The PDK used here is IHP SG13G2 with a modified .lib file: the timing, capacitance and power values were changed, while the .lef, .gds and wire RC files are unchanged. All results below are for the modified .lib, and differ from what the original PDK gives.

## src/rtl/counter_arbiter_pkg.sv

```systemverilog
// Shared types, default sizes and the round-robin search used by the counter arbiter.
package counter_arbiter_pkg;

  typedef enum logic [1:0] {
    IDLE  = 2'd0,
    ISSUE = 2'd1,
    ACK   = 2'd2
  } state_t;

  localparam int N_DEF = 4;
  localparam int M_DEF = 13;

  // Scan from ptr upward, wrapping modulo n; the first set request wins (0 when none).
  function automatic int nxt_rr(input logic [15:0] req, input int ptr, input int n);
    int win;
    int j;
    bit found;
    win   = 0;
    j     = 0;
    found = 1'b0;
    for (int i = 0; i < 16; i++) begin
      if (i < n && !found) begin
        j = (ptr + i) % n;
        if (req[j[3:0]]) begin
          win   = j;
          found = 1'b1;
        end
      end
    end
    return win;
  endfunction

endpackage

```

## src/rtl/counter_arbiter_if.sv

```systemverilog
// Requester/counter-side bundle for counter_arbiter.
// rsp_wrap exists only when COUNTER_ARBITER_WRAP_FLAG_EN is defined.
interface counter_arbiter_if
  import counter_arbiter_pkg::*;
#(
  parameter int N = N_DEF,
  parameter int M = M_DEF,
  parameter int B = $clog2(M)
) ();

  logic [N-1:0] req;
  logic [N-1:0] dir;
  logic [B-1:0] cnt;
  logic         inc;
  logic         dec;
  logic [N-1:0] ack;
  logic [B-1:0] rsp_cnt;
  logic         busy;
`ifdef COUNTER_ARBITER_WRAP_FLAG_EN
  logic         rsp_wrap;

  modport master (output req, dir, cnt, input inc, dec, ack, rsp_cnt, busy, rsp_wrap);
  modport slave  (input req, dir, cnt, output inc, dec, ack, rsp_cnt, busy, rsp_wrap);
`else
  modport master (output req, dir, cnt, input inc, dec, ack, rsp_cnt, busy);
  modport slave  (input req, dir, cnt, output inc, dec, ack, rsp_cnt, busy);
`endif

endinterface

```

## src/rtl/counter_arbiter_rr_arbiter.sv

```systemverilog
// Combinational round-robin picker: request vector plus priority pointer in, one-hot grant and index out.
module rr_arbiter
  import counter_arbiter_pkg::*;
#(
  parameter int N  = N_DEF,
  parameter int IW = (N > 1) ? $clog2(N) : 1
) (
  input  logic [N-1:0]  req,
  input  logic [IW-1:0] ptr,
  output logic [N-1:0]  grant,
  output logic [IW-1:0] idx
);

  always_comb begin
    idx   = IW'(nxt_rr(16'(req), int'(ptr), N));
    grant = '0;
    if (|req) grant[idx] = 1'b1;
  end

endmodule

```

## src/rtl/counter_arbiter.sv

```systemverilog
// Round-robin sharing of one external modulo-M up/down counter among N requesters.
// Optional rsp_wrap output is enabled by defining COUNTER_ARBITER_WRAP_FLAG_EN.
module counter_arbiter
  import counter_arbiter_pkg::*;
#(
  parameter int N = N_DEF,
  parameter int M = M_DEF,
  parameter int B = $clog2(M)
) (
  input  logic              clk,
  input  logic              rst,
  counter_arbiter_if.slave  bus
);

  localparam int IW = (N > 1) ? $clog2(N) : 1;

  localparam logic [1:0] ST_IDLE  = 2'd0;
  localparam logic [1:0] ST_ISSUE = 2'd1;
  localparam logic [1:0] ST_ACK   = 2'd2;

  localparam logic [B-1:0] CNT_MAX = B'(M - 1);

  logic [1:0]    state_q, state_d;
  logic [IW-1:0] ptr_q, ptr_d;
  logic [IW-1:0] gnt_idx_q, gnt_idx_d;
  logic          dir_q, dir_d;
  logic          inc_q, inc_d;
  logic          dec_q, dec_d;
  logic [N-1:0]  ack_q, ack_d;
  logic [B-1:0]  rsp_cnt_q, rsp_cnt_d;
  logic          busy_q, busy_d;
`ifdef COUNTER_ARBITER_WRAP_FLAG_EN
  logic          rsp_wrap_q, rsp_wrap_d;
`endif

  logic [N-1:0]  grant;
  logic [IW-1:0] win_idx;
  logic [B-1:0]  cnt_up;
  logic [B-1:0]  cnt_down;

  rr_arbiter #(.N(N), .IW(IW)) u_rr (
    .req   (bus.req),
    .ptr   (ptr_q),
    .grant (grant),
    .idx   (win_idx)
  );

  // The counter commits the pulse on the same edge that registers ack, so the
  // response is the value the counter is about to hold, wrapped the same way.
  assign cnt_up   = (bus.cnt == CNT_MAX) ? '0 : bus.cnt + 1'b1;
  assign cnt_down = (bus.cnt == '0) ? CNT_MAX : bus.cnt - 1'b1;

  always_comb begin
    state_d   = state_q;
    ptr_d     = ptr_q;
    gnt_idx_d = gnt_idx_q;
    dir_d     = dir_q;
    inc_d     = 1'b0;
    dec_d     = 1'b0;
    ack_d     = '0;
    rsp_cnt_d = '0;
`ifdef COUNTER_ARBITER_WRAP_FLAG_EN
    rsp_wrap_d = 1'b0;
`endif
    case (state_q)
      ST_IDLE: begin
        if (|bus.req) begin
          gnt_idx_d = win_idx;
          dir_d     = |(bus.dir & grant);
          inc_d     = dir_d;
          dec_d     = !dir_d;
          state_d   = ST_ISSUE;
        end
      end
      ST_ISSUE: begin
        ack_d[gnt_idx_q] = 1'b1;
        rsp_cnt_d        = dir_q ? cnt_up : cnt_down;
`ifdef COUNTER_ARBITER_WRAP_FLAG_EN
        rsp_wrap_d       = dir_q ? (bus.cnt == CNT_MAX) : (bus.cnt == '0);
`endif
        state_d          = ST_ACK;
      end
      ST_ACK: begin
        ptr_d   = (gnt_idx_q == IW'(N - 1)) ? '0 : gnt_idx_q + 1'b1;
        state_d = ST_IDLE;
      end
      default: state_d = ST_IDLE;
    endcase
    busy_d = (state_d != ST_IDLE);
  end

  always_ff @(posedge clk or negedge rst) begin
    if (!rst) begin
      state_q    <= ST_IDLE;
      ptr_q      <= '0;
      gnt_idx_q  <= '0;
      dir_q      <= 1'b0;
      inc_q      <= 1'b0;
      dec_q      <= 1'b0;
      ack_q      <= '0;
      rsp_cnt_q  <= '0;
      busy_q     <= 1'b0;
`ifdef COUNTER_ARBITER_WRAP_FLAG_EN
      rsp_wrap_q <= 1'b0;
`endif
    end else begin
      state_q    <= state_d;
      ptr_q      <= ptr_d;
      gnt_idx_q  <= gnt_idx_d;
      dir_q      <= dir_d;
      inc_q      <= inc_d;
      dec_q      <= dec_d;
      ack_q      <= ack_d;
      rsp_cnt_q  <= rsp_cnt_d;
      busy_q     <= busy_d;
`ifdef COUNTER_ARBITER_WRAP_FLAG_EN
      rsp_wrap_q <= rsp_wrap_d;
`endif
    end
  end

  assign bus.inc     = inc_q;
  assign bus.dec     = dec_q;
  assign bus.ack     = ack_q;
  assign bus.rsp_cnt = rsp_cnt_q;
  assign bus.busy    = busy_q;
`ifdef COUNTER_ARBITER_WRAP_FLAG_EN
  assign bus.rsp_wrap = rsp_wrap_q;
`endif

  // The granted requester must keep req up until its ack has been seen.
  req_held_a: assert property (@(posedge clk) disable iff (!rst)
    (state_q != ST_IDLE) |-> bus.req[gnt_idx_q]);

  one_pulse_a: assert property (@(posedge clk) disable iff (!rst) !(inc_q && dec_q));

endmodule
```

## src/flat_wrapper.sv

```systemverilog
// flat-port wrapper written by rule: the top's interface ports become plain ports
module counter_arbiter_flat import counter_arbiter_pkg::*;
#(
  parameter int N = N_DEF,
  parameter int M = M_DEF,
  parameter int B = $clog2(M)
)
  (clk, rst, bus_req, bus_dir, bus_cnt, bus_inc, bus_dec, bus_ack, bus_rsp_cnt, bus_busy);
  counter_arbiter_if #(.N(N), .M(M), .B(B)) bus_i ();
  input  logic clk;
  input  logic rst;
  input wire logic [$bits(bus_i.req)-1:0] bus_req;
  input wire logic [$bits(bus_i.dir)-1:0] bus_dir;
  input wire logic [$bits(bus_i.cnt)-1:0] bus_cnt;
  output wire logic [$bits(bus_i.inc)-1:0] bus_inc;
  output wire logic [$bits(bus_i.dec)-1:0] bus_dec;
  output wire logic [$bits(bus_i.ack)-1:0] bus_ack;
  output wire logic [$bits(bus_i.rsp_cnt)-1:0] bus_rsp_cnt;
  output wire logic [$bits(bus_i.busy)-1:0] bus_busy;
  assign bus_i.req = bus_req;
  assign bus_i.dir = bus_dir;
  assign bus_i.cnt = bus_cnt;
  assign bus_inc = bus_i.inc;
  assign bus_dec = bus_i.dec;
  assign bus_ack = bus_i.ack;
  assign bus_rsp_cnt = bus_i.rsp_cnt;
  assign bus_busy = bus_i.busy;
  counter_arbiter #(.N(N), .M(M), .B(B)) u_core (.clk(clk), .rst(rst), .bus(bus_i));
endmodule
```

## config.mk

```make
export PLATFORM = ihp-sg13g2
export DESIGN_NAME = counter_arbiter_flat
export DESIGN_NICKNAME = d
export VERILOG_FILES = /design/src/rtl/counter_arbiter_pkg.sv /design/src/rtl/counter_arbiter_if.sv /design/src/rtl/counter_arbiter_rr_arbiter.sv /design/src/rtl/counter_arbiter.sv /design/src/flat_wrapper.sv
export SDC_FILE = /design/constraint.sdc
export NUM_CORES = 1
export LEC_CHECK = 0
export BUFFER_PORTS_ARGS = -buffer_cell sg13g2_buf_2
export CAP_MARGIN = 20
export CORE_UTILIZATION = 30
export CTS_CLUSTER_SIZE = 7
export DETAILED_ROUTE_END_ITERATION = 16
export HOLD_SLACK_MARGIN = 0.08
export LIB_FILES = /design/modified/sg13g2_stdcell_typ_1p20V_25C.lib
export SYNTH_ARGS = -nofsm -noshare
export SYNTH_HDL_FRONTEND = slang
export SYNTH_SLANG_ARGS = --single-unit
```

## constraint.sdc

```tcl
create_clock -name clk -period 2 [get_ports clk]
set_input_delay 0.1 -clock clk [delete_from_list [all_inputs] [get_ports clk]]
set_output_delay 0.1 -clock clk [all_outputs]
set_load 0.1 [all_outputs]
```

## ihp-sg13g2_excerpts/config.mk

```make
# Some lines of ihp-sg13g2/config.mk
# A value set with ?= is a default, which the design's own settings replace.
export DONT_USE_CELLS += \
sg13g2_lgcp_1 \
sg13g2_sighold \
sg13g2_slgcp_1 \
sg13g2_dfrbp_2
export MIN_ROUTING_LAYER    ?= Metal2
export MAX_ROUTING_LAYER    ?= Metal5
```

## ihp-sg13g2_excerpts/tech.lef

```lef
# Some lines of ihp-sg13g2/lef/sg13g2_tech.lef
LAYER Metal2
  TYPE ROUTING ;
  DIRECTION VERTICAL ;
  PITCH 0.48 ;
  WIDTH 0.20 ;
END Metal2
LAYER Metal3
  TYPE ROUTING ;
  DIRECTION HORIZONTAL ;
  PITCH 0.42 ;
  WIDTH 0.20 ;
END Metal3
LAYER Metal4
  TYPE ROUTING ;
  DIRECTION VERTICAL ;
  PITCH 0.48 ;
  WIDTH 0.20 ;
END Metal4
LAYER Metal5
  TYPE ROUTING ;
  DIRECTION HORIZONTAL ;
  PITCH 0.42 ;
  WIDTH 0.20 ;
END Metal5
# Some lines of ihp-sg13g2/lef/sg13g2_stdcell.lef
SITE CoreSite
  CLASS CORE ;
  SIZE 0.48 BY 3.78 ;
END CoreSite
```

## ihp-sg13g2_excerpts/setRC.tcl

```tcl
# Some lines of ihp-sg13g2/setRC.tcl
# Resistance in kohm and capacitance in pF, per um of wire. Final timing uses extracted values instead.
set_layer_rc -layer Metal2 -resistance 2.53519E-03 -capacitance 1.69121E-04
set_layer_rc -layer Metal3 -resistance 1.54329E-03 -capacitance 1.82832E-04
set_layer_rc -layer Metal4 -resistance 6.31424E-04 -capacitance 1.66454E-04
set_layer_rc -layer Metal5 -resistance 6.84051E-04 -capacitance 8.57431E-05
set_wire_rc -signal -resistance 2.07259E-03 -capacitance 1.73072E-04
set_wire_rc -clock -resistance 2.48603E-03 -capacitance 1.44812E-04
```

## ihp-sg13g2_excerpts/modified/cells.lib

```liberty
/* modified .lib: these are not the original PDK's values */
/* An excerpt, not the whole library; the values are the modified ones that the flow read. Cells:
   for some kinds of gate, the type with the most instances after synthesis (run 1). Some cells of
   the worst setup path after synthesis (run 1) are included. Delay tables are given for some arcs
   of that path, cut to the rows and columns near its slews and loads. Where several tables fit an
   arc's edges, the slowest sets its delay; tables that set no delay on this path are left out.
   Further tables are examples, with their first few index points only. Everything else is left out.
   */
/* /design/modified/sg13g2_stdcell_typ_1p20V_25C.lib (modified) */
library (sg13g2_stdcell_typ_1p20V_25C) {
  delay_model : table_lookup;
  capacitive_load_unit (1,pf);
  leakage_power_unit : "1pW";
  time_unit : "1ns";
  voltage_unit : "1V";
  input_threshold_pct_fall : 50;
  input_threshold_pct_rise : 50;
  nom_voltage : 1.2;
  output_threshold_pct_fall : 50;
  output_threshold_pct_rise : 50;
  slew_lower_threshold_pct_fall : 20;
  slew_lower_threshold_pct_rise : 20;
  slew_upper_threshold_pct_fall : 80;
  slew_upper_threshold_pct_rise : 80;
  power_lut_template (POWER_7x7ds1) {
    variable_1 : input_transition_time;
    variable_2 : total_output_net_capacitance;
  }
  lu_table_template (TIMING_DELAY_7x7ds1) {
    variable_1 : input_net_transition;
    variable_2 : total_output_net_capacitance;
  }
  power_lut_template (passive_POWER_7x1ds1) {
    variable_1 : input_transition_time;
  }
  cell (sg13g2_a21o_2) {
    area : 14.5152;
    pin (X) {
      direction : "output";
      function : "((A1*A2)+B1)";
      timing () {
        related_pin : "B1";
        timing_sense : positive_unate;
        timing_type : combinational;
        when : "(A1 * !A2)";
        cell_fall (TIMING_DELAY_7x7ds1) {
          index_1 ("0.0186, 0.0966");
          index_2 ("0.001, 0.0468");
          values ( \
            "0.0787046, 0.13123", \
            "0.10196, 0.154711" \
          );
        }
      }
    }
    pin (A1) {
      direction : "input";
      capacitance : 0.00315962;
    }
    pin (A2) {
      direction : "input";
      capacitance : 0.00315269;
    }
    pin (B1) {
      direction : "input";
      capacitance : 0.0029959;
    }
  }
  cell (sg13g2_a21oi_1) {
    area : 9.072;
    cell_leakage_power : 161.413;
    pin (Y) {
      direction : "output";
      function : "!((A1*A2)+B1)";
      timing () {
        related_pin : "A2";
        timing_sense : negative_unate;
        timing_type : combinational;
        cell_fall (TIMING_DELAY_7x7ds1) {
          index_1 ("0.0186, 0.0966, 0.174");
          index_2 ("0.001, 0.0234");
          values ( \
            "0.029734, 0.0940052", \
            "0.0493171, 0.119396", \
            "0.06219, 0.141388" \
          );
        }
      }
    }
    pin (A1) {
      direction : "input";
      capacitance : 0.00328517;
    }
    pin (A2) {
      direction : "input";
      capacitance : 0.00332394;
    }
    pin (B1) {
      direction : "input";
      capacitance : 0.00313734;
    }
  }
  cell (sg13g2_and3_1) {
    area : 12.7008;
    cell_leakage_power : 200.927;
    pin (X) {
      direction : "output";
      function : "(A*B*C)";
      timing () {
        related_pin : "A";
        timing_sense : positive_unate;
        timing_type : combinational;
        cell_rise (TIMING_DELAY_7x7ds1) {
          index_1 ("0.0186, 0.0966, 0.174");
          index_2 ("0.001, 0.0234, 0.039");
          values ( \
            "0.0934964, 0.172128, 0.21785", \
            "0.126568, 0.205731, 0.251752", \
            "0.150643, 0.231402, 0.277446" \
          );
        }
      }
    }
    pin (A) {
      direction : "input";
      capacitance : 0.00251036;
    }
    pin (B) {
      direction : "input";
      capacitance : 0.00248927;
    }
    pin (C) {
      direction : "input";
      capacitance : 0.00249726;
    }
  }
  cell (sg13g2_buf_2) {
    area : 9.072;
    cell_leakage_power : 348.566;
    pin (X) {
      direction : "output";
      function : "A";
      timing () {
        related_pin : "A";
        timing_sense : positive_unate;
        timing_type : combinational;
        cell_rise (TIMING_DELAY_7x7ds1) {
          index_1 ("0.0186, 0.0966, 0.174");
          index_2 ("0.001, 0.0468, 0.078");
          values ( \
            "0.0487794, 0.109796, 0.147871", \
            "0.0813523, 0.143309, 0.181343", \
            "0.102428, 0.165673, 0.203765" \
          );
        }
      }
    }
    pin (A) {
      direction : "input";
      capacitance : 0.00225256;
    }
  }
  cell (sg13g2_dfrbpq_1) {
    area : 48.9888;
    cell_leakage_power : 694.302;
    pin (Q) {
      direction : "output";
      function : "IQ";
      timing () {
        related_pin : "CLK";
        timing_sense : non_unate;
        timing_type : rising_edge;
        cell_rise (TIMING_DELAY_7x7ds1) {
          index_1 ("0.0186, 0.0966");
          index_2 ("0.001, 0.0234");
          values ( \
            "0.118797, 0.168383", \
            "0.147351, 0.197374" \
          );
        }
      }
    }
    pin (CLK) {
      direction : "input";
      capacitance : 0.00351749;
      internal_power () {
        rise_power (passive_POWER_7x1ds1) {
          index_1 ("0.0186, 0.0966");
          values ( \
            "0.0145818, 0.0140719" \
          );
        }
      }
    }
    pin (D) {
      direction : "input";
      capacitance : 0.00180292;
    }
    pin (RESET_B) {
      direction : "input";
      capacitance : 0.00646006;
    }
    ff (IQ,IQN) {
      clear : "RESET_B'";
      clocked_on : "CLK";
      next_state : "D";
    }
  }
  cell (sg13g2_inv_1) {
    area : 5.4432;
    cell_leakage_power : 76.2339;
    pin (Y) {
      direction : "output";
      function : "!(A)";
      timing () {
        related_pin : "A";
        timing_sense : negative_unate;
        timing_type : combinational;
        cell_rise (TIMING_DELAY_7x7ds1) {
          index_1 ("0.0186, 0.0966");
          index_2 ("0.001, 0.0234");
          values ( \
            "0.0213873, 0.0882928", \
            "0.0414267, 0.132474" \
          );
        }
      }
    }
    pin (A) {
      direction : "input";
      capacitance : 0.00321154;
    }
  }
  cell (sg13g2_mux2_1) {
    area : 18.144;
    cell_leakage_power : 320.241;
    pin (X) {
      direction : "output";
      function : "(!S*A0)+(S*A1)";
      timing () {
        related_pin : "A0";
        timing_sense : positive_unate;
        timing_type : combinational;
        cell_rise (TIMING_DELAY_7x7ds1) {
          index_1 ("0.0186, 0.0966, 0.174");
          index_2 ("0.001, 0.0234");
          values ( \
            "0.0637652, 0.120764", \
            "0.0924288, 0.149696", \
            "0.111934, 0.169922" \
          );
        }
      }
    }
    pin (A0) {
      direction : "input";
      capacitance : 0.00244688;
    }
    pin (A1) {
      direction : "input";
      capacitance : 0.00253846;
    }
    pin (S) {
      direction : "input";
      capacitance : 0.00444427;
    }
  }
  cell (sg13g2_nand2_1) {
    area : 7.2576;
    cell_leakage_power : 164.116;
    pin (Y) {
      direction : "output";
      function : "!(A*B)";
      internal_power () {
        related_pin : "B";
        rise_power (POWER_7x7ds1) {
          index_1 ("0.0186, 0.0966");
          index_2 ("0.001, 0.0234, 0.039");
          values ( \
            "0.00328004, 0.00352812, 0.00348662", \
            "0.00302352, 0.00329922, 0.00330796" \
          );
        }
      }
    }
    pin (A) {
      direction : "input";
      capacitance : 0.00277049;
    }
    pin (B) {
      direction : "input";
      capacitance : 0.002859;
    }
  }
  cell (sg13g2_nand2b_1) {
    area : 9.072;
    pin (Y) {
      direction : "output";
      function : "!(!A_N*B)";
      timing () {
        related_pin : "A_N";
        timing_sense : positive_unate;
        timing_type : combinational;
        cell_rise (TIMING_DELAY_7x7ds1) {
          index_1 ("0.0186, 0.0966");
          index_2 ("0.001, 0.0234");
          values ( \
            "0.0635497, 0.143427", \
            "0.104238, 0.184812" \
          );
        }
      }
    }
    pin (A_N) {
      direction : "input";
      capacitance : 0.00215249;
    }
    pin (B) {
      direction : "input";
      capacitance : 0.00290436;
    }
  }
  cell (sg13g2_nand3_1) {
    area : 9.072;
    pin (Y) {
      direction : "output";
      function : "!(A*B*C)";
      timing () {
        related_pin : "A";
        timing_sense : negative_unate;
        timing_type : combinational;
        cell_rise (TIMING_DELAY_7x7ds1) {
          index_1 ("0.0186, 0.0966");
          index_2 ("0.001, 0.0234, 0.039");
          values ( \
            "0.0312547, 0.109052, 0.161804", \
            "0.0601389, 0.161489, 0.215936" \
          );
        }
      }
    }
    pin (A) {
      direction : "input";
      capacitance : 0.00276458;
    }
    pin (B) {
      direction : "input";
      capacitance : 0.00288911;
    }
    pin (C) {
      direction : "input";
      capacitance : 0.00286;
    }
  }
  cell (sg13g2_nor2_1) {
    area : 7.2576;
    cell_leakage_power : 125.214;
    pin (Y) {
      direction : "output";
      function : "!(A+B)";
      timing () {
        related_pin : "A";
        timing_sense : negative_unate;
        timing_type : combinational;
        cell_rise (TIMING_DELAY_7x7ds1) {
          index_1 ("0.0186, 0.0966, 0.174");
          index_2 ("0.001, 0.0234");
          values ( \
            "0.0322999, 0.133146", \
            "0.0505202, 0.157111", \
            "0.0604204, 0.178021" \
          );
        }
      }
    }
    pin (A) {
      direction : "input";
      capacitance : 0.00307109;
    }
    pin (B) {
      direction : "input";
      capacitance : 0.00294825;
    }
  }
  cell (sg13g2_o21ai_1) {
    area : 9.072;
    cell_leakage_power : 167.165;
    pin (Y) {
      direction : "output";
      function : "!((A1+A2)*B1)";
      timing () {
        related_pin : "A1";
        timing_sense : negative_unate;
        timing_type : combinational;
        cell_rise (TIMING_DELAY_7x7ds1) {
          index_1 ("0.0186, 0.0966");
          index_2 ("0.001, 0.0234, 0.039");
          values ( \
            "0.0675099, 0.225863, 0.334294", \
            "0.0963018, 0.258592, 0.367309" \
          );
        }
      }
      internal_power () {
        related_pin : "B1";
        rise_power (POWER_7x7ds1) {
          index_1 ("0.0186, 0.0966, 0.174");
          index_2 ("0.001, 0.0234, 0.039");
          values ( \
            "0.00269278, 0.00350936, 0.00349724", \
            "0.00244892, 0.00313407, 0.00319603", \
            "0.00268468, 0.00290406, 0.00312087" \
          );
        }
      }
    }
    pin (A1) {
      direction : "input";
      capacitance : 0.00394471;
    }
    pin (A2) {
      direction : "input";
      capacitance : 0.0039085;
    }
    pin (B1) {
      direction : "input";
      capacitance : 0.00375527;
    }
  }
  cell (sg13g2_or4_1) {
    area : 14.5152;
    cell_leakage_power : 170.029;
    pin (X) {
      direction : "output";
      function : "(A+B+C+D)";
      timing () {
        related_pin : "D";
        timing_sense : positive_unate;
        timing_type : combinational;
        cell_fall (TIMING_DELAY_7x7ds1) {
          index_1 ("0.0186, 0.0966");
          index_2 ("0.001, 0.0234");
          values ( \
            "0.140717, 0.227439", \
            "0.166576, 0.253652" \
          );
        }
      }
    }
    pin (A) {
      direction : "input";
      capacitance : 0.00248434;
    }
    pin (B) {
      direction : "input";
      capacitance : 0.00239726;
    }
    pin (C) {
      direction : "input";
      capacitance : 0.00236581;
    }
    pin (D) {
      direction : "input";
      capacitance : 0.002287;
    }
  }
  cell (sg13g2_xnor2_1) {
    area : 14.5152;
    cell_leakage_power : 235.668;
    pin (Y) {
      direction : "output";
      function : "!(A^B)";
      timing () {
        related_pin : "A";
        timing_sense : non_unate;
        timing_type : combinational;
        cell_rise (TIMING_DELAY_7x7ds1) {
          index_1 ("0.0186, 0.0966");
          index_2 ("0.001, 0.0234, 0.039");
          values ( \
            "0.0652753, 0.223698, 0.331616", \
            "0.0983254, 0.2623, 0.370655" \
          );
        }
      }
    }
    pin (A) {
      direction : "input";
      capacitance : 0.00742076;
    }
    pin (B) {
      direction : "input";
      capacitance : 0.00671657;
    }
  }
}
```

The following results are with the modified .lib, not the original.
Cells and area after synthesis (run 1), for the excerpt's cell types.
Instances and area: dfrbpq_1 (number 18, total area 881.8 um2); nand2_1 (number 10, total area 72.6 um2); o21ai_1 (number 9, total area 81.6 um2); nor2_1 (number 7, total area 50.8 um2); a21oi_1 (number 5, total area 45.4 um2); nand2b_1 (number 5, total area 45.4 um2); inv_1 (number 5, total area 27.2 um2); mux2_1 (number 4, total area 72.6 um2); buf_2 (number 4, total area 36.3 um2); or4_1 (number 2, total area 29.0 um2); xnor2_1 (number 2, total area 29.0 um2); and3_1 (number 2, total area 25.4 um2); nand3_1 (number 2, total area 18.1 um2); a21o_2 (number 1, total area 14.5 um2); other types (18) (number 30, total area 370.1 um2); all cells (number 106, total area 1799.8 um2).

Worst setup path after synthesis (run 1), arc by arc. OpenSTA, ideal clock, no wires.

Kind: register to register. Launch clock arrival: 0.0000 ns.

Arc by arc: dfrbpq_1 (timing arc CLK -> Q, transitions rise -> rise, input slew 0.0000 ns, fanout 5, load capacitance 0.0234 pF, cell delay 0.1614 ns, arrival at the output 0.1614 ns); nand2b_1 (timing arc A_N -> Y, transitions rise -> rise, input slew 0.0783 ns, fanout 2, load capacitance 0.0064 pF, cell delay 0.1141 ns, arrival at the output 0.2755 ns); a21oi_1 (timing arc A2 -> Y, transitions rise -> fall, input slew 0.0491 ns, fanout 4, load capacitance 0.0124 pF, cell delay 0.0714 ns, arrival at the output 0.3469 ns); or4_1 (timing arc D -> X, transitions fall -> fall, input slew 0.0627 ns, fanout 2, load capacitance 0.0066 pF, cell delay 0.1770 ns, arrival at the output 0.5240 ns); a21o_2 (timing arc B1 -> X, transitions fall -> fall, input slew 0.0536 ns, fanout 2, load capacitance 0.0055 pF, cell delay 0.0943 ns, arrival at the output 0.6182 ns); nand3_1 (timing arc A -> Y, transitions fall -> rise, input slew 0.0236 ns, fanout 1, load capacitance 0.0018 pF, cell delay 0.0359 ns, arrival at the output 0.6541 ns).

Arrival time: 0.6541 ns. Data required time: 1.9072 ns. Setup slack: 1.2530 ns.

The following results are with the modified .lib, not the original.
==> results of run 1 <==
## how the worst min path moves through the flow
stage	endpoint	cells after the start	start	slack [ns]
after floorplan	u_core.bus.ack[0]	0	rst	0.17
after global placement	u_core.bus.ack[0]	1	u_core.gnt_idx_q[1]	0.23
after detailed placement	u_core.bus.ack[0]	1	u_core.gnt_idx_q[1]	0.23
after CTS	u_core.bus.rsp_cnt[1]	1	rst	0.1
after global routing	u_core.bus.rsp_cnt[1]	1	rst	0.1
final	u_core.bus.rsp_cnt[2]	1	rst	0.10
## placed cells by master, fill, tap and decap left out
cell	Yosys	layout
nor4_2	1	1
nor3_1	3	3
a221oi_1	4	4
nor2_1	7	7
nand2b_1	5	5
inv_2	1	1
nor2_2	1	1
a21o_2	1	1
a21oi_1	5	5
and3_1	2	2
nor4_1	3	3
dfrbpq_1	18	18
nand2_1	10	10
buf_4	1	7
nand2b_2	1	1
o21ai_1	9	9
buf_1	1	6
inv_4	1	1
nand3_1	2	2
inv_1	5	5
nor2b_1	5	5
or3_1	1	1
and2_1	2	2
mux4_1	1	1
buf_2	4	24
xnor2_1	2	2
or4_1	2	2
nor3_2	1	1
a22oi_1	1	1
mux2_1	4	4
a21o_1	1	1
nand2_2	1	1
## flip-flops by register name, summed over array words and instances (netlist names)
signal	cells
u_core.state_q	2
u_core.bus.dec	1
u_core.ptr_q	2
u_core.bus.inc	1
u_core.bus.ack	4
u_core.dir_q	1
u_core.bus.busy	1
u_core.bus.rsp_cnt	4
u_core.gnt_idx_q	2
## layout make-up
cell class	instances	area (um2)
Inverter	7	45.4
Clock buffer	7	102
Multi-Input combinational cell	75	815
Timing Repair Buffer	30	261
Fill cell	386	3700
Sequential cell	18	882
## per-stage QoR
stage          hold WS [ns]  setup WS [ns]  area, um2  std cells  utilization (%)
4_1_cts              0.0967           1.15       2100        137             36.3
6_report              0.100           1.15       2100        137             36.3
5_1_grt              0.0958           1.08       2100        137             36.3
2_1_floorplan         0.174           1.25       1800        106                -
3_3_place_gp          0.229           1.21       2000        130             34.5
3_5_place_dp          0.230           1.16       2000        130             34.5
## cells by family after synthesis
| group | share of synthesized area [%] |
|---|---|
| DFF | 49.0 |
| and+or+nand+nor | 25.1 |
| AOI/OAI and AO/OA | 12.4 |
| muxes | 6.15 |
| xor gates and xnor gates | 1.61 |
| buffers and inverters | 5.75 |
## power by group
group | internal (mW) | switching [mW]
Combinational | 0.299 | 0.422
Clock | 0.148 | 0.0852
Sequential | 0.903 | 0.0687
Total | 1.35 | 0.576
## layer usage
layer,GRT usage (%),part of all wire [%],routed length [um]
Metal2,8.70,53,1570
Metal3,5.37,45,1330
Metal4,0,1.8,52
Metal5,0,0,0
## worst max-delay path, delay by kind of cell, from the launching register on
kind               cells  cell delay (ns)
and+or+nand+nor        3             0.32
AOI/OAI and AO/OA      2             0.24
DFF                    1             0.19
==> impl_metrics.env, run 1 <==
export IMPL_slew_headroom_pct=90.6
export IMPL_io_buffers=24
export IMPL_grt_max_degree=9
export IMPL_timing_rr_end="u_core.dir_q"
export IMPL_cts_buffers=5
export IMPL_yosysWarnings=1
export IMPL_post_route_min_period_ns=0.852
export IMPL_synth_most_common_cell="dfrbpq_1"
export IMPL_finalPower_mw=1.93
export IMPL_finalWirelength_um=2950
export IMPL_dr_total_vias=788
export IMPL_worstReg2RegStart="u_core.ptr_q[1]"
export IMPL_finalNetCount=151
export IMPL_worst_ep_required_time_ns=2.06
export IMPL_drt_iter0_drc=45
export IMPL_fp_row_count=20
export IMPL_netlist_area_um2=1800
export IMPL_grt_usage_pct=3.42
export IMPL_startpoint="u_core.ptr_q[1]"
export IMPL_cts_resized_gates=0
export IMPL_cts_htree_levels=2
export IMPL_maxSlewViolCount=0
export IMPL_finClkSkew_ns=0.00269
export IMPL_critPathMaxFanout=6
export IMPL_yosys_cell_types_count=32
export IMPL_path_clk_slew_ns=0.04
export IMPL_grt_pass1_wl_um=4690
export IMPL_worst_endpoint_arrival_ns=0.91
export IMPL_hold_path_class="in2async"
export IMPL_ff2ff_path_depth=5
export IMPL_max_freq_mhz=1170
export IMPL_io_pins=25
export IMPL_tightest_slew_ns=0.236
export IMPL_worstSetupPathType="reg2reg"
export IMPL_post_cts_setup_buffers=0
export IMPL_cts_sinks=18
export IMPL_synth_seq_area_share_pct=49.0
export IMPL_tns_ns=0
export IMPL_slowest_stage="dfrbpq_1"
export IMPL_synth_largest_area_cell="dfrbpq_1"
export IMPL_clockBufferDepth=2
export IMPL_clk_latency_ns=0.16
export IMPL_synthCells=106
export IMPL_dpl_hpwl_um=2400
export IMPL_critPathMaxStageDelay_ns=0.19
export IMPL_fanout_violations=0
export IMPL_power_density_nw_per_um2=915
export IMPL_synthTopCellsByArea="dfrbpq_1 49%, o21ai_1 4.5%, mux2_1 4.0%"
export IMPL_avgSynthCellArea_um2=17.0
export IMPL_rsz0062_at_grt="false"
export IMPL_wl_per_cell_um=21.5
export IMPL_status="finished clean"
export IMPL_n_antenna_cell=0
export IMPL_die_h_um=112
export IMPL_antenna_found_initial=0
export IMPL_cp_start_kind="flip-flop"
export IMPL_synthToLayoutAreaGrowth_pct=16.9
export IMPL_setup_violations_final=0
export IMPL_finalHoldViolations=0
export IMPL_drc=0
export IMPL_first_pass_iters=4
export IMPL_postCtsHoldBufs=0
export IMPL_core_um2=5810
export IMPL_peakVddDrop_mv=5.48
export IMPL_grt_overflow_total=0
export IMPL_synth_top_area_share_pct=49.0
export IMPL_initial_utilization_pct=31.0
export IMPL_root_buffer="buf_4"
export IMPL_globalplace_congestion=0.520
export IMPL_ys_ff_latch=18
export IMPL_ant_nets=0
export IMPL_synth_nets=120
export IMPL_synth_common_cells="18 x dfrbpq_1, 10 x nand2_1, 9 x o21ai_1"
export IMPL_cts_tree="built"
export IMPL_vias_per_cell=5.75
export IMPL_die_area_um2=12600
export IMPL_leakage_nw=263
export IMPL_nWellTaps=0
export IMPL_critPathCaptureType="flip-flop"
export IMPL_crit_end="u_core.dir_q"
export IMPL_crit_chain="nand2_2 -> a221oi_1 -> or4_1 -> a21o_2 -> nand3_1"
export IMPL_reg2reg_slack_ns=1.15
export IMPL_ys_flop_type="dfrbpq_1"
export IMPL_drive_gt1_share_pct=28.5
export IMPL_dieWidth_um=112
export IMPL_grt_pass1_vias=817
export IMPL_final_period_utilization_pct=42.6
export IMPL_cap_viol_max_count=0
Power figures use the tool's default switching activity.
==> run 2, diff against run 1 <==
--- a/config.mk
+++ b/config.mk
@@ -5,6 +5,7 @@
 export SDC_FILE = /design/constraint.sdc
 export NUM_CORES = 1
 export LEC_CHECK = 0
+export ABC_AREA = 1
 export BUFFER_PORTS_ARGS = -buffer_cell sg13g2_buf_2
 export CAP_MARGIN = 20
 export CORE_UTILIZATION = 30
==> constraint.sdc (replaced) <==
create_clock -name clk -period 0.8 [get_ports clk]
set_input_delay 0.04 -clock clk [delete_from_list [all_inputs] [get_ports clk]]
set_output_delay 0.04 -clock clk [all_outputs]
set_load 0.1 [all_outputs]
The following results are with the modified .lib, not the original.
==> run 2 against run 1 <==
  * The run now ends with setup timing unresolved
  * Clock-buffer cell count stayed put
  * Flip-flop and latch count stayed put
  * Combinational power grew to 3.9 times the previous value
  * Die area is 1.4% higher
  * Global-route usage is 0.27 points higher
  * Clock power is 150% higher
  * Fmax is 3.1% lower
  * Worst setup slack worse by 1.2 ns
  * Synthesized cell count is 16% higher
  * Synthesized area is 2.0% higher
  * Critical endpoint unchanged
  * Highest routed layer unchanged
  * Clock skew hardly changed
==> impl_metrics.env, run 2 <==
export IMPL_synth_most_common_cell="nor2_1"
export IMPL_post_route_min_period_ns=0.880
export IMPL_rsz0062_at_grt="true"
export IMPL_cts_buffers=5
export IMPL_synth_common_cells="28 x nor2_1, 18 x dfrbpq_1, 15 x nor2_2"
export IMPL_crit_path_frequent_cell="nor2_2"
export IMPL_power_density_nw_per_um2=2440
export IMPL_synth_largest_area_cell="dfrbpq_1"
export IMPL_clockBufferDepth=2
export IMPL_finalNetCount=191
export IMPL_io_pins=25
export IMPL_grt_util_metal4_pct=0
export IMPL_mostFrequentLayoutCell="buf_2"
export IMPL_wl_per_cell_um=18.4
export IMPL_antenna_found_initial=0
export IMPL_worstHoldStart="bus_cnt[3]"
export IMPL_violations="setup timing"
export IMPL_ys_ff_latch=18
export IMPL_synthCells=123
export IMPL_first_pass_iters=4
export IMPL_critPathMaxStageDelay_ns=0.19
export IMPL_io_buffers=24
export IMPL_use_metal3_pct=4.90
export IMPL_drt_iter0_drc=51
export IMPL_grt_pass1_wl_um=5230
export IMPL_grt_pass1_vias=917
export IMPL_dpl_hpwl_um=2640
export IMPL_path_clk_slew_ns=0.04
export IMPL_cap_viol_max_count=0
export IMPL_fillers=391
export IMPL_cp_start_kind="flip-flop"
export IMPL_drc=0
export IMPL_worst_endpoint_arrival_ns=0.95
export IMPL_worstSetupPathType="reg2reg"
export IMPL_max_freq_mhz=1140
export IMPL_final_period_utilization_pct=110
export IMPL_n_antenna_cell=0
export IMPL_top_usage_layer="Metal2"
export IMPL_fp_row_count=20
export IMPL_status="finished with violations"
export IMPL_finalHoldViolations=0
export IMPL_cts_tree="built"
export IMPL_grt_max_degree=9
export IMPL_finalPower_mw=5.82
export IMPL_netlist_area_um2=1840
export IMPL_final_cells=177
export IMPL_crit_buf_inv=1
export IMPL_tns_ns=-0.257
export IMPL_min_to="u_core.bus.rsp_cnt[3]"
export IMPL_ff2ff_path_depth=11
export IMPL_drive_gt1_share_pct=40.7
export IMPL_critPathMaxFanout=6
export IMPL_slew_headroom_pct=90.9
export IMPL_maxSlewViolCount=0
export IMPL_core_um2=5880
export IMPL_cp_top_family="simple AND/OR/NAND/NOR gates"
export IMPL_die_h_um=113
export IMPL_ys_flop_type="dfrbpq_1"
export IMPL_yosysWarnings=1
export IMPL_synth_nets=137
export IMPL_synthToLayoutAreaGrowth_pct=29.9
export IMPL_use_metal2_pct=10.6
export IMPL_initial_utilization_pct=31.2
export IMPL_hold_path_class="in2reg"
export IMPL_place_ws_ns=-0.0806
export IMPL_dr_total_vias=895
export IMPL_nWellTaps=0
export IMPL_slowest_stage="dfrbpq_2"
export IMPL_min_path_cells=5
export IMPL_synthTopCellsByArea="dfrbpq_1 48%, nor2_1 11%, nor2_2 8.9%"
export IMPL_avgSynthCellArea_um2=14.9
export IMPL_finalWirelength_um=3260
export IMPL_peakVddDrop_mv=8.90
export IMPL_critPathCaptureType="flip-flop"
export IMPL_finClkSkew_ns=0.00273
export IMPL_layout_common_cells="27 x buf_2, 24 x nor2_1, 19 x nor2_2"
export IMPL_reg2reg_slack_ns=-0.08
export IMPL_leakage_nw=254
export IMPL_cts_htree_levels=2
export IMPL_setup_violations_final=4
export IMPL_dpl_cell_count=164
export IMPL_fanout_violations=0
export IMPL_cts_sinks=18
export IMPL_crit_chain="inv_8 -> nor2_2 -> nor2_2 -> nor2_2 -> a21oi_2 -> nor2b_2 -> nor2_2 -> nor2_2 -> nor3_2 -> nor2_2 -> a21oi_2"
export IMPL_grt_overflow_total=0
export IMPL_multi_input_area_um2=876
export IMPL_vias_per_cell=5.06
export IMPL_yosys_cell_types_count=16
export IMPL_grt_usage_pct=3.69
export IMPL_layout_area_seq_um2=885
export IMPL_dieWidth_um=113
export IMPL_die_area_um2=12800
export IMPL_globalplace_congestion=0.503
export IMPL_root_buffer="buf_4"
export IMPL_timing_rr_end="u_core.dir_q"
export IMPL_worstReg2RegStart="u_core.ptr_q[0]"
export IMPL_synth_top_area_share_pct=48.0
export IMPL_setup_slack_ns=-0.0795
export IMPL_worst_ep_required_time_ns=0.87
export IMPL_clk_latency_ns=0.16
export IMPL_ant_nets=0
export IMPL_tightest_slew_ns=0.229
export IMPL_synth_seq_area_share_pct=48.0
==> run 2: worst max-delay path by stage <==
stage | startpoint | end | cells past startpoint
floorplan | u_core.ptr_q[0] | u_core.dir_q | 13
global placement | u_core.ptr_q[0] | u_core.dir_q | 12
detailed placement | u_core.ptr_q[0] | u_core.dir_q | 13
CTS | u_core.ptr_q[0] | u_core.dir_q | 11
global route | u_core.ptr_q[0] | u_core.dir_q | 11
finish | u_core.ptr_q[0] | u_core.dir_q | 11
==> run 2: area by class of cell <==
cell class / instances / area share, %
inverters: 17 / 4.79
flip-flops and latches: 18 / 37.1
repair buffers: 47 / 17.1
multi-input cells: 88 / 36.7
clock buffers: 7 / 4.26
==> run 2: metal layers <==
layer   vias up  routed length [um]
Metal5        -                   0
Metal2      372                2010
Metal1      515                   -
Metal4        0                  31
Metal3        8                1220
==> run 2: logic make-up after synthesis <==
group           Yosys count  synth area share, %
flops                    18                 48.0
compound gates           13                 6.52
simple gates             72                 37.0
buf+inv                  17                 6.13
xor+xnor                  3                 2.37
==> run 2: timing repair <==
action / CTS / global route
setup endpoints to repair: 3 / 6
pin swaps: 8 / 3
cloned: 0 / 0
gates resized for setup: 6 / 6
hold endpoints to repair: 5 / 0
hold buffers: 2 / 0
setup buffers: 3 / 2
==> run 2: worst register-to-register path, stage delays in order (launching register included) <==
cell      delay (ns)
dfrbpq_2        0.19
inv_8           0.05
nor2_2          0.06
nor2_2          0.05
nor2_2          0.06
a21oi_2         0.04
nor2b_2         0.07
nor2_2          0.07
nor2_2          0.04
nor3_2          0.08
nor2_2          0.05
a21oi_2         0.04
==> run 2: power by group <==
group	internal [mW]	switching, mW	total [mW]
clock	0.370	0.214	0.584
combinational	1.23	1.55	2.78
sequential	2.29	0.170	2.46
==> run 2: stage by stage <==
stage               cell area [um2]  utilization (%)  hold WS [ns]
floorplan                      1840                -        0.0848
global placement               2180             37.1         0.155
detailed placement             2180             37.1         0.157
CTS                            2360             40.2        0.0876
global route                   2390             40.6        0.0961
finish                         2390             40.6        0.0907
==> run 3, diff against run 2 <==
--- a/config.mk
+++ b/config.mk
@@ -13,6 +13,7 @@
 export DETAILED_ROUTE_END_ITERATION = 16
 export HOLD_SLACK_MARGIN = 0.08
 export LIB_FILES = /design/modified/sg13g2_stdcell_typ_1p20V_25C.lib
+export PLACE_DENSITY = 0.45
 export SYNTH_ARGS = -nofsm -noshare
 export SYNTH_HDL_FRONTEND = slang
 export SYNTH_SLANG_ARGS = --single-unit
The following results are with the modified .lib, not the original.
==> run 3 against run 2 <==
  * The run still ends with setup timing unresolved
  * Total power down 0.89%
  * Hold slack better by 0.0060 ns
  * Flip-flop and latch count unchanged
  * Largest cell class unchanged
  * Clock skew up 0.0011 ns
  * Clock-buffer cell count unchanged
  * Via count down 1.2%
  * Wire length down 2.1%
  * First-iteration DRC count down 73%
  * Core utilization up 0.22 points
  * Critical path depth up 1
==> impl_metrics.env, run 3 (synthesis gave the netlist of run 2 again) <==
export IMPL_hold_path_class="in2reg"
export IMPL_ff2ff_path_depth=12
export IMPL_dpl_hpwl_um=2620
export IMPL_mostFrequentLayoutCell="buf_2"
export IMPL_final_period_utilization_pct=109
export IMPL_grt_pass1_vias=943
export IMPL_cap_viol_max_count=0
export IMPL_reg2reg_slack_ns=-0.08
export IMPL_cts_tree="built"
export IMPL_io_pins=25
export IMPL_drc=0
export IMPL_grt_pass1_wl_um=5210
export IMPL_initial_utilization_pct=31.2
export IMPL_worstSetupPathType="reg2reg"
export IMPL_root_buffer="buf_4"
export IMPL_cts_sinks=18
export IMPL_critPathCaptureType="flip-flop"
export IMPL_fp_row_count=20
export IMPL_finalWirelength_um=3190
export IMPL_vias_per_cell=4.91
export IMPL_tns_ns=-0.211
export IMPL_n_antenna_cell=0
export IMPL_layout_common_cells="26 x buf_2, 24 x nor2_1, 21 x buf_1"
export IMPL_post_route_min_period_ns=0.875
export IMPL_finClkSkew_ns=0.00385
export IMPL_finalNetCount=194
export IMPL_drt_iter0_drc=14
export IMPL_die_area_um2=12800
export IMPL_fin_util_pct=40.8
export IMPL_die_h_um=113
export IMPL_status="finished with violations"
export IMPL_finalHoldViolations=0
export IMPL_cp_start_kind="flip-flop"
export IMPL_io_buffers=24
export IMPL_slew_headroom_pct=92.5
export IMPL_grt_overflow_total=0
export IMPL_rsz0062_at_grt="true"
export IMPL_drive_gt1_share_pct=37.2
export IMPL_setup_slack_ns=-0.0754
export IMPL_maxSlewViolCount=0
export IMPL_synthToLayoutAreaGrowth_pct=30.6
export IMPL_dpl_cell_count=164
export IMPL_clk_latency_ns=0.16
export IMPL_dieWidth_um=113
export IMPL_grt_usage_pct=3.78
export IMPL_core_um2=5880
export IMPL_first_pass_iters=4
export IMPL_leakage_nw=254
export IMPL_grt_max_degree=8
export IMPL_nWellTaps=0
export IMPL_worst_ep_required_time_ns=0.88
export IMPL_clockBufferDepth=2
export IMPL_max_freq_mhz=1140
export IMPL_path_clk_slew_ns=0.04
export IMPL_globalplace_congestion=0.462
export IMPL_worst_endpoint_arrival_ns=0.95
export IMPL_tightest_slew_ns=0.187
export IMPL_cts_buffers=5
export IMPL_peakVddDrop_mv=14.1
export IMPL_setup_violations_final=3
export IMPL_critPathMaxFanout=6
export IMPL_dr_total_vias=884
export IMPL_final_cells=180
export IMPL_ant_nets=0
export IMPL_wl_per_cell_um=17.7
export IMPL_power_density_nw_per_um2=2410
export IMPL_cts_htree_levels=2
export IMPL_fanout_violations=0
export IMPL_min_path_cells=5
export IMPL_antenna_found_initial=0
export IMPL_violations="setup timing"
[run 3: critical path: stages, from the launching register on]
cell and delay (ns):
dfrbpq_2 0.19, inv_8 0.04, nor2b_2 0.03, nor2_1 0.02, nor2_1 0.08, nor2_2 0.04
nor2_2 0.06, nor3_2 0.04, nor2_2 0.07, nor2_2 0.03, nor3_2 0.08, buf_1 0.07
nor3_1 0.02
[run 3: final cells by class]
| cell class | count | area (um2) |
|---|---|---|
| multi-input cells | 88 | 862 |
| fillers | 386 | 3480 |
| flip-flops and latches | 18 | 885 |
| inverters | 17 | 112 |
| clock buffers | 7 | 102 |
| repair buffers | 50 | 437 |
[run 3: report_power, final]
part           internal (mW)  switching [mW]
Sequential              2.29           0.169
Clock                  0.371           0.225
Combinational           1.20            1.51
[run 3: per-layer routing]
| metal | GRT usage (%) | routed length, um |
|---|---|---|
| Metal2 | 9.80 | 1910 |
| Metal3 | 5.79 | 1260 |
| Metal5 | 0 | 0 |
| Metal4 | 0 | 17 |
[run 3: final timing paths]
path                                           from                    end
worst max-delay path                u_core.ptr_q[0]         u_core.bus.dec
worst min register to register  u_core.gnt_idx_q[1]      u_core.bus.ack[0]
worst max register to register      u_core.ptr_q[0]         u_core.bus.dec
min in group asynchronous                       rst  u_core.bus.rsp_cnt[0]
max in group asynchronous                       rst      u_core.bus.ack[1]
worst min-delay path                     bus_cnt[3]  u_core.bus.rsp_cnt[3]
[run 3: per-stage QoR]
step                setup WS (ns)  hold slack [ns]  power [mW]  instance area [um2]
global route               -0.153            0.103        6.11                 2400
CTS                       -0.0645           0.0837        5.74                 2340
detailed placement        -0.0752            0.151        5.09                 2180
finish                    -0.0754           0.0967        5.77                 2400
floorplan                 0.00322           0.0848        4.50                 1840
global placement          -0.0608            0.150        5.09                 2180
[run 3: what timing repair did]
item                                    4_1_cts  5_1_grt
hold endpoints to repair                      5        1
setup buffers                                 4        3
endpoints found under the setup margin        3        4
gates resized for setup                       0        7
hold buffers                                  2        1
pin swaps                                     2        5
